--- config.mk ---
export PLATFORM = ihp-sg13g2
export DESIGN_NAME = lfsr_stream_cipher
export DESIGN_NICKNAME = d
export VERILOG_FILES = /design/src/rtl/lfsr_stream_cipher.sv
export SDC_FILE = /design/constraint.sdc
export NUM_CORES = 1
export LEC_CHECK = 0
export BUFFER_PORTS_ARGS = -buffer_cell sg13g2_buf_2
export CORE_MARGIN = 20
export CORE_UTILIZATION = 58
export CTS_BUF_LIST = sg13g2_buf_2
export CTS_CLUSTER_SIZE = 6
export DETAILED_ROUTE_END_ITERATION = 7
export HOLD_SLACK_MARGIN = 0.03
export PLACE_DENSITY = 0.94
export SLEW_MARGIN = 20
export SYNTH_ARGS = -nofsm -noshare
export SYNTH_HDL_FRONTEND = slang
export SYNTH_SLANG_ARGS = --single-unit
--- constraint.sdc ---
create_clock -name clk -period 1.4 [get_ports clk]
set_input_delay 0.28 -clock clk [delete_from_list [all_inputs] [get_ports clk]]
set_output_delay 0.28 -clock clk [all_outputs]
set_load 0.03 [all_outputs]
--- src/rtl/lfsr_stream_cipher.sv ---
// rtl/lfsr_stream_cipher.sv - word-wide LFSR stream cipher (out = in ^ keystream) with valid/ready handshakes
// Define LFSR_STREAM_CIPHER_PARALLEL_EN to generate a whole keystream word in one cycle.
module lfsr_stream_cipher #(
  parameter int                  LFSR_W     = 16,
  parameter int                  DATA_W     = 8,
  parameter logic [LFSR_W-1:0]   TAPS       = 16'hB400,
  parameter logic [LFSR_W-1:0]   RESET_SEED = 16'hACE1
) (
  input  logic              clk,
  input  logic              rst_n,
  input  logic              load,
  input  logic [LFSR_W-1:0] semente,
  input  logic              in_valid,
  output logic              in_ready,
  input  logic [DATA_W-1:0] in_data,
  output logic              out_valid,
  input  logic              out_ready,
  output logic [DATA_W-1:0] out_data,
  output logic              busy
);

  typedef enum logic [1:0] {ST_IDLE, ST_GEN, ST_OUT} state_e;

  state_e              state_q, state_d;
  logic [LFSR_W-1:0]   lfsr_q, lfsr_d;
  logic [DATA_W-1:0]   work_q, work_d;
  logic [DATA_W-1:0]   out_data_q, out_data_d;
  logic                out_valid_q, out_valid_d;
  logic                rdy_q;

`ifdef LFSR_STREAM_CIPHER_PARALLEL_EN
  logic [LFSR_W-1:0]   par_lfsr;
  logic [DATA_W-1:0]   par_ks;

  // Unrolled chain: same bit order as the serial path, MSB of the word first.
  always_comb begin
    par_lfsr = lfsr_q;
    par_ks   = '0;
    for (int i = 0; i < DATA_W; i++) begin
      par_ks[DATA_W-1-i] = par_lfsr[LFSR_W-1];
      par_lfsr           = {par_lfsr[LFSR_W-2:0], ^(par_lfsr & TAPS)};
    end
  end
`else
  localparam int                 CNT_W   = (DATA_W > 1) ? $clog2(DATA_W) : 1;
  localparam logic [DATA_W-1:0]  MSB_ONE = DATA_W'(1) << (DATA_W - 1);

  logic [CNT_W-1:0]    cnt_q, cnt_d;
  logic [LFSR_W-1:0]   lfsr_step;
  logic [DATA_W-1:0]   bit_mask;

  assign lfsr_step = {lfsr_q[LFSR_W-2:0], ^(lfsr_q & TAPS)};
  assign bit_mask  = MSB_ONE >> cnt_q;
`endif

  assign in_ready  = rdy_q && (state_q == ST_IDLE) && !load;
  assign out_valid = out_valid_q;
  assign out_data  = out_data_q;
  assign busy      = (state_q != ST_IDLE);

  always_comb begin
    state_d     = state_q;
    lfsr_d      = lfsr_q;
    work_d      = work_q;
    out_data_d  = out_data_q;
    out_valid_d = out_valid_q;
`ifndef LFSR_STREAM_CIPHER_PARALLEL_EN
    cnt_d       = cnt_q;
`endif
    if (load) begin
      // An all-zero seed would lock the LFSR, so it is replaced by all ones.
      lfsr_d      = (semente == '0) ? '1 : semente;
      state_d     = ST_IDLE;
      out_valid_d = 1'b0;
    end else begin
      case (state_q)
        ST_IDLE: begin
          if (in_valid && in_ready) begin
            work_d  = in_data;
`ifndef LFSR_STREAM_CIPHER_PARALLEL_EN
            cnt_d   = '0;
`endif
            state_d = ST_GEN;
          end
        end
        ST_GEN: begin
`ifdef LFSR_STREAM_CIPHER_PARALLEL_EN
          lfsr_d      = par_lfsr;
          work_d      = work_q ^ par_ks;
          out_data_d  = work_d;
          out_valid_d = 1'b1;
          state_d     = ST_OUT;
`else
          lfsr_d = lfsr_step;
          work_d = work_q ^ (lfsr_q[LFSR_W-1] ? bit_mask : '0);
          cnt_d  = cnt_q + 1'b1;
          if (cnt_q == CNT_W'(DATA_W - 1)) begin
            out_data_d  = work_d;
            out_valid_d = 1'b1;
            state_d     = ST_OUT;
          end
`endif
        end
        ST_OUT: begin
          if (out_ready) begin
            out_valid_d = 1'b0;
            state_d     = ST_IDLE;
          end
        end
        default: state_d = ST_IDLE;
      endcase
    end
  end

  always_ff @(posedge clk or negedge rst_n) begin
    if (!rst_n) begin
      state_q     <= ST_IDLE;
      lfsr_q      <= RESET_SEED;
      work_q      <= '0;
      out_data_q  <= '0;
      out_valid_q <= 1'b0;
      rdy_q       <= 1'b0;
    end else begin
      state_q     <= state_d;
      lfsr_q      <= lfsr_d;
      work_q      <= work_d;
      out_data_q  <= out_data_d;
      out_valid_q <= out_valid_d;
      rdy_q       <= 1'b1;
    end
  end

`ifndef LFSR_STREAM_CIPHER_PARALLEL_EN
  always_ff @(posedge clk or negedge rst_n) begin
    if (!rst_n) cnt_q <= '0;
    else        cnt_q <= cnt_d;
  end
`endif

endmodule

# After elaboration in Yosys (flattened, before gate mapping)
# Index checks and enable logic that the tools add are counted.
[classes]
add_sub_neg = 1
n_eq_ne = 7
shifts = 1
mux = 17
bitwise_logic = 2
reduce_logical = 15
[ops]
columns = ["operator", "count"]
rows = [
  ["16-bit 2-to-1 mux", 3],
  ["16-bit logical NOT", 1],
  ["8-bit 2-to-1 mux", 2],
  ["8-bit one-hot mux with 2 select lines", 1],
  ["16-bit XOR reduction", 1],
  ["3-bit AND reduction", 4],
  ["2-bit 2-to-1 mux", 4],
  ["8-bit by 3-bit >> shifter with 8-bit output (first input constant)", 1],
  ["8-bit XOR", 1],
  ["3-bit != test (second input constant)", 2],
  ["2-bit one-hot mux with 3 select lines", 1],
  ["3-bit one-hot mux with 2 select lines", 1],
  ["2-bit nonzero test", 3],
  ["3-bit by 1-bit adder with 3-bit output (second input constant)", 1],
  ["3-bit equality test (second input constant)", 1],
  ["1-bit logical AND", 3],
  ["1-bit 2-to-1 mux", 3],
  ["3-bit 2-to-1 mux", 1],
  ["3-bit by 2-bit != test with 1-bit output (second input constant)", 1],
  ["3-bit nonzero test", 1],
  ["2-bit by 1-bit equality test with 1-bit output (second input constant)", 1],
  ["2-bit equality test (second input constant)", 1],
  ["2-bit logical NOT", 1],
  ["2-bit by 1-bit != test with 1-bit output (second input constant)", 1],
  ["3 further kinds", 3],
]
[totals]
reg_bits = 39
inputBits = 29
out_inout_bits = 11
wordCells = 50

# Logic depth before layout (Yosys ltp)
# Gate-level depths: netlist (run 1).
[logic_depth]
word_depth = 7
ltp_mapped = 8
depth_no_buf = 4

# Worst setup path after synthesis (run 1)
# OpenSTA, ideal clock, no wires.
[synth_path]
path_kind = "input port to output port"
from = "input load"
to = "output in_ready"
t_arrival_ns = 0.843
slack_ns = 0.277
stages = 2
path_buffers = 1
path_cell_list = "buf_2 > nor4_1"
[synth_between]
elab_chain_cells = 2
[synth_lines]
columns = ["item", "line_no", "rtl"]
rows = [
  ["from (decl)", "11", "input logic load,"],
  ["1-bit logical NOT", "56", "assign in_ready = rdy_q && (state_q == ST_IDLE) && !load;"],
  ["1-bit logical AND", "56", ""],
  ["to (decl)", "14", "output logic in_ready,"],
]
# Every way passes these cells.

# Worst setup path in the final report (run 1)
[layout_path]
from = "register state_q[0]"
to = "register lfsr_q[7]"
[layout_between]
elab_chain_cells = 2
[layout_lines]
columns = ["item", "line_no", "rtl"]
rows = [
  ["from (decl)", "24", "state_e state_q, state_d;"],
  ["from (signal assigned)", "124", "state_q <= state_d;"],
  ["2-bit by 1-bit equality test with 1-bit output", "76", "case (state_q)"],
  ["2-bit nonzero test (no line)", "-", ""],
  ["to (signal assigned)", "125", "lfsr_q <= lfsr_d;"],
  ["to (decl)", "25", "logic [LFSR_W-1:0] lfsr_q, lfsr_d;"],
]
# Every way passes these cells.
# A chain may end at the register's enable or synchronous reset.

==> metrics.yaml, run 1 <==
setup_path:
  worstPathMaxFanout: 8
  timing.critical_path.slowest_stage_cell: "nand2b_1"
  crit_chain: "buf_1, nand2b_1, buf_8, mux2_1, nand2_1, o21ai_1"
  cp-end-kind: "flop"
  critPathLaunchType: "flop"
  cp.arrival_ns: 1.33
  crit_path_max_incr_delay_ns: 0.30
  setup.worst_path.class: "flop to flop"
  cp_data_required_time_ns: 1.51
die:
  tapcell.inserted: 0
  core-area_sq_um: 6133
  die-area_sq_um: 14780
  fp.dieH_um: 121.6
  floorplan.rows: 20
  die_wd_um: 121.6
  num_io_pins: 40
  initial_core_util_pct: 62.96
route:
  routedLengthmetal2_um: 3549
  via_per_inst: 6.312
  drt_iter0_drc: 161
  detail_route.drc_violations: 0
  metal3_wire_length_um: 3162
  detailroute.via_count: 1843
  detail_route.wl_per_cell_um: 24.27
  detailroute.wirelength.metal4_um: 373
  antenna_violating_nets_post_route: 0
  drt-total-wl_um: 7086
  firstDrtPassIters: 4
synthesis:
  mappedNetlistNets: 263
  main_flop_type_after_synthesis: "dfrbpq_1"
  postSynthCellCount: 234
  yosys_warnings: 1
  synthDistinctLibCells: 30
  synth.ff_latch_count: 39
  synthesis.area_per_instance_sq_um: 16.50
  netlist_area_sq_um: 3861
  yosysSeqAreaShare_pct: 49.49
grt:
  maximum_number_of_pins_on_one_net_before_global_route_repair: 9
  grt_first_pass_wirelength_um: 11350
  total_grt_usage_pct: 7.086
  antenna_violations_before_repair: 0
  grt_remaining_overflow: 0
  first_global_vias: 1810
final_layout:
  final-instance-count-excl-fill: 292
  flow.area_growth_from_synthesis_pct: 10.81
  most_frequent_standard_cell_in_the_layout_excluding_fill_and_tap_cells: "buf_2"
  final_layout_size_suffix_gt1_share_pct: 19.86
  final_core_utilization_pct: 69.76
  antenna_cells: 0
  final_nets: 322
  post-route-cell-area_sq_um: 4278
  top_library_cells_by_usage_in_the_layout_fill_and_taps_aside: "buf_2, dfrbpq_1, o21ai_1"
sta:
  number_of_max_fanout_violations_in_the_final_report: 0
  final-hold-violation-count: 0
  totalNegativeSetupSlack_ns: 0
  clock.fmax_mhz: 818.4
  maxSlewHeadroom_pct: 85.81
  report.final.setup_viol: 0
  unrepaired_setup_endpoints_after_global_routing: "no"
  fin_skew_ns: 0.01045
  post-route-period-util_pct: 87.27
  tightest_slew_ns: 0.3559
  timing.final.max_slew_violations: 0
  layout_min_cycle_time_ns: 1.222
  final.setup.worst_slack_ns: 0.1782
clock_network:
  cts_tree: "built"
  cts.sinks: 39
  ctsResizeCount: 0
  cts-buffers-inserted: 9
  clk_root_buffer_cell: "buf_2"
  clk_pin_slew_ns: 0.06
  cts_max_path_buffers: 2
  post-cts-setup-buffers: 0
  worst_skew_pair.late_latency_ns: 0.25
  cts_h_tree_depth: 3
  cts_hold_repair.buffers: 0
power:
  switching_fraction_of_total_power_pct: 20.86
  combinational_power_share_pct: 15.3
  vdd_ir_drop_max_v: 0.01769
  cell_internal_pwr_w: 0.001933
  clock_network_power_share_pct: 14.6
  power_per_cell_area_nw_per_um2: 570.8
  power_switching_w: 0.0005093
  leakage_power_of_the_design_nw: 134.7
  seqPwrFrac_pct: 70.1
place:
  place_ws_ns: 0.2106
  place.gp.congestion: 0.5220
  dp.cells: 282
  placement.cell_area_sq_um: 4191
  dpl.hpwl_um: 5650
  buffer_ports.inserted: 39
flow_run:
  number_of_max_capacitance_violations_reported: 0
outcome:
  status: "finished clean"
hold_path:
  hp-class: "input port to flop"
[synth_stat cells, types with 2 or more instances]
master,n,share of area (%)
a21o_1,3,0.99
a21oi_1,18,4.2
a21oi_2,2,0.75
a22oi_1,10,2.8
and2_1,9,2.1
buf_1,3,0.56
buf_2,8,1.9
buf_8,3,1.8
dfrbpq_1,39,49
inv_1,17,2.4
mux2_1,7,3.3
nand2_1,16,3.0
nand2b_1,8,1.9
nand3_1,8,1.9
nand4_1,8,2.3
nor2_1,12,2.3
nor2_2,3,0.85
nor2b_1,2,0.47
nor2b_2,2,0.66
nor4_1,6,1.7
o21ai_1,31,7.3
xnor2_1,8,3.0
xor2_1,4,1.5
[final cells by class]
class,count,area (sq um)
Fill cell,316,1854
Timing Repair Buffer,64,555.2
Clock inverter,1,5.443
Clock buffer,9,81.65
Inverter,17,92.53
Sequential cell,39,1911
Tie cell,1,7.258
Multi-Input combinational cell,161,1626
[power by group through the flow]
stage | clock (W) | combinational [W] | sequential [W]
2_1_floorplan | 0 | 0.000269 | 0.00171
3_3_place_gp | 0 | 0.000354 | 0.00172
3_5_place_dp | 0 | 0.000369 | 0.00173
4_1_cts | 0.000368 | 0.000371 | 0.00171
5_1_grt | 0.000412 | 0.000414 | 0.00172
6_report | 0.000358 | 0.000374 | 0.00171
[final timing paths]
| kind | from | to | slack, ns | cells past startpoint |
|---|---|---|---|---|
| worst max-delay path | state_q[0] | lfsr_q[7] | 0.18 | 6 |
| worst min-delay path | semente[5] | lfsr_q[5] | 0.17 | 2 |
| worst max register to register | state_q[0] | lfsr_q[7] | 0.18 | 6 |
| worst min register to register | out_data[2] | out_data[2] | 0.31 | 2 |
| max in group asynchronous | rst_n | cnt_q[1] | 0.81 | 2 |
| min in group asynchronous | rst_n | lfsr_q[8] | 0.28 | 1 |
[metrics by stage]
| step | hold WS, ns | total power, W |
|---|---|---|
| 2_1_floorplan | 0.2813 | 0.001983 |
| 3_3_place_gp | 0.2923 | 0.002079 |
| 3_5_place_dp | 0.2921 | 0.002103 |
| 4_1_cts | 0.1637 | 0.002450 |
| 5_1_grt | 0.1349 | 0.002545 |
| 6_report | 0.1737 | 0.002442 |
[flip-flops by register name (all words and copies together), names as in the netlist]
register / flops
out_valid: 1
rdy_q: 1
work_q: 8
out_data: 8
cnt_q: 3
lfsr_q: 16
state_q: 2
[routing by layer]
metal	GRT usage, %	share of wire, %	up-vias
Metal1	-	-	948
Metal2	18.37	50	820
Metal3	10.88	45	75
Metal5	0	0	-
Metal4	0	5.3	0
[critical path, delay by kind of cell (launching register included)]
kind	cells	cell delay, ns
AND/OR/NAND/NOR	2	0.38
buffers and inverters	2	0.32
flip-flops	1	0.19
multiplexers	1	0.14
AO/OA/AOI/OAI	1	0.05
[kinds of logic (layout without fill, tap and decap cells)]
logic type | after synthesis | in the layout | share of synthesized area [%]
simple gates | 78 | 78 | 18.23
xor+xnor | 12 | 12 | 4.512
mux | 7 | 7 | 3.290
flops | 39 | 39 | 49.49
compound gates | 64 | 64 | 16.06
other cells | 1 | 1 | 0.1880
buf+inv | 33 | 91 | 8.224
No activity file was read; power rests on OpenSTA's default activity.
==> run 2: changes to the inputs <==
--- a/config.mk
+++ b/config.mk
@@ -13,7 +13,7 @@
 export DETAILED_ROUTE_END_ITERATION = 7
 export HOLD_SLACK_MARGIN = 0.03
 export PLACE_DENSITY = 0.94
-export SLEW_MARGIN = 20
+export SETUP_SLACK_MARGIN = 0.3
 export SYNTH_ARGS = -nofsm -noshare
 export SYNTH_HDL_FRONTEND = slang
 export SYNTH_SLANG_ARGS = --single-unit
==> metrics.yaml, run 2 (synthesis results as in run 1) <==
hold_path:
  min_from: "semente[15]"
  hp-class: "input port to flop"
setup_path:
  setup.reg_to_reg.worst_slack_ns: 0.37  # +0.19 ns
  timing.critical_path.from: "state_q[0]"
  cp.arrival_ns: 0.80  # -0.53 ns
  setup.worst_path.class: "flop to output port"
  cp_data_required_time_ns: 1.12  # -0.39 ns
  crit-reg2reg-launch: "state_q[0]"
  cp-end-kind: "output port"
  critPathLaunchType: "flop"
  worstPathMaxFanout: 6  # -2
die:
  num_io_pins: 40  # unchanged
  tapcell.inserted: 0  # unchanged
  floorplan.rows: 20  # unchanged
  die_wd_um: 121.6  # unchanged
  initial_core_util_pct: 62.96  # unchanged
  core-area_sq_um: 6133  # unchanged
  die-area_sq_um: 14780  # unchanged
  fp.dieH_um: 121.6  # unchanged
grt:
  grt_first_pass_wirelength_um: 10940  # -3.6%
  total_grt_usage_pct: 6.760  # -0.33 points
  first_global_vias: 1824  # +0.77%
  grt_remaining_overflow: 0  # unchanged
  maximum_number_of_pins_on_one_net_before_global_route_repair: 9  # unchanged
  antenna_violations_before_repair: 0  # unchanged
sta:
  clock.fmax_mhz: 927.7  # +13%
  fin_skew_ns: 0.01213  # +0.001678 ns
  unrepaired_setup_endpoints_after_global_routing: "yes"
  number_of_max_fanout_violations_in_the_final_report: 0  # unchanged
  layout_min_cycle_time_ns: 1.078  # -0.1439 ns
  report.final.setup_viol: 0  # unchanged
  timing.final.max_slew_violations: 0  # unchanged
  totalNegativeSetupSlack_ns: 0  # unchanged
  tightest_slew_ns: 0.3032  # -0.05265 ns
  fin_hold_ws_ns: 0.1782  # +0.004548 ns
  maxSlewHeadroom_pct: 87.91  # +2.1 points
  post-route-period-util_pct: 76.99  # -10 points
  final-hold-violation-count: 0  # unchanged
place:
  buffer_ports.inserted: 39  # unchanged
  place.gp.congestion: 0.5261  # +0.79%
  placement.cell_area_sq_um: 4200  # +0.22%
  dpl.hpwl_um: 5377  # -4.8%
power:
  vdd_ir_drop_max_v: 0.02170  # +23%
  leakage_power_of_the_design_nw: 133.3  # -1.0%
  power_per_cell_area_nw_per_um2: 559.4  # -2.0%
  post-layout-total-power_w: 0.002446  # +0.17%
clock_network:
  cts_max_path_buffers: 2  # unchanged
  worst_skew_pair.late_latency_ns: 0.25  # about the same
  cts_hold_repair.buffers: 0  # unchanged
  cts-buffers-inserted: 9  # unchanged
  clk_root_buffer_cell: "buf_2"
  clk_pin_slew_ns: 0.07  # about the same
  cts_tree: "built"
  cts_h_tree_depth: 3  # unchanged
  cts.sinks: 39  # unchanged
route:
  detailroute.via_count: 1829  # -0.76%
  detail_route.drc_violations: 0  # unchanged
  drt-total-wl_um: 6793  # -4.1%
  routedLengthmetal2_um: 3584  # +0.99%
  detail_route.wl_per_cell_um: 22.64  # -6.7%
  via_per_inst: 6.097  # -3.4%
  metal3_wire_length_um: 3058  # -3.3%
  firstDrtPassIters: 4  # unchanged
  drt_iter0_drc: 104  # -35%
  detailroute.wirelength.metal4_um: 150  # -60%
  antenna_violating_nets_post_route: 0  # unchanged
final_layout:
  final_core_utilization_pct: 71.30  # +1.5 points
  largest_register_ffs: 16  # unchanged
  post-route-cell-area_sq_um: 4373  # +2.2%
  final_nets: 330  # +2.5%
  final_layout_size_suffix_gt1_share_pct: 23.33  # +3.5 points
  top_library_cells_by_usage_in_the_layout_fill_and_taps_aside: "buf_2, dfrbpq_1, o21ai_1"
  antenna_cells: 0  # unchanged
  flow.area_growth_from_synthesis_pct: 13.25
  most_frequent_standard_cell_in_the_layout_excluding_fill_and_tap_cells: "buf_2"
  largest-register: "lfsr_q"
flow_run:
  number_of_max_capacitance_violations_reported: 0  # unchanged
outcome:
  status: "finished clean"
run 2: changes by cell type in the layout (fill, tap and decap cells not counted), moves of 3 or more:
cell	before	now
dfrbpq_2	0	4
dfrbpq_1	39	35
buf_1	22	25
buf_2	50	54
run 2: report_power, final:
part / internal, W / switching, W / total, W
Sequential: 0.00164 / 0.0000750 / 0.00171
Clock: 0.000128 / 0.000226 / 0.000355
Combinational: 0.000176 / 0.000202 / 0.000379
run 2: metrics by stage:
step                setup slack (ns)  instances
finish                        0.3221        300
global route                  0.2491        300
CTS                           0.2823        295
detailed placement            0.2395        284
global placement              0.2867        284
floorplan                     0.4179        234
run 2: worst paths after layout:
path / to / depth (start not counted)
max: in_ready / 3
min: lfsr_q[15] / 2
max reg2reg: work_q[6] / 6
min reg2reg: out_data[7] / 2
max in group asynchronous: out_data[7] / 3
min in group asynchronous: lfsr_q[15] / 1
run 2: metal layers:
layer | GRT usage, % | part of all wire [%] | vias to the layer above
Metal5 | 0 | 0 | -
Metal3 | 10.55 | 45 | 37
Metal4 | 0 | 2.2 | 0
Metal1 | - | - | 968
Metal2 | 17.30 | 53 | 824
run 2: repair_timing:
action	in CTS	in global routing
resized for setup	5	10
endpoints found under the setup margin	17	21
setup buffers	1	5
pin swaps	1	1
run 2: area by class of cell:
type / count / area (sq um)
Sequential cell: 39 / 1918
Clock inverter: 1 / 5.443
Fill cell: 296 / 1760
Multi-Input combinational cell: 161 / 1640
Clock buffer: 9 / 81.65
Timing Repair Buffer: 72 / 627.8
Tie cell: 1 / 7.258
Inverter: 17 / 92.53
run 2: worst max-delay path, cell delays in order, from the launching register on:
cell and delay [ns]:
dfrbpq_2 0.21, buf_8 0.08, nor4_2 0.10, buf_2 0.15
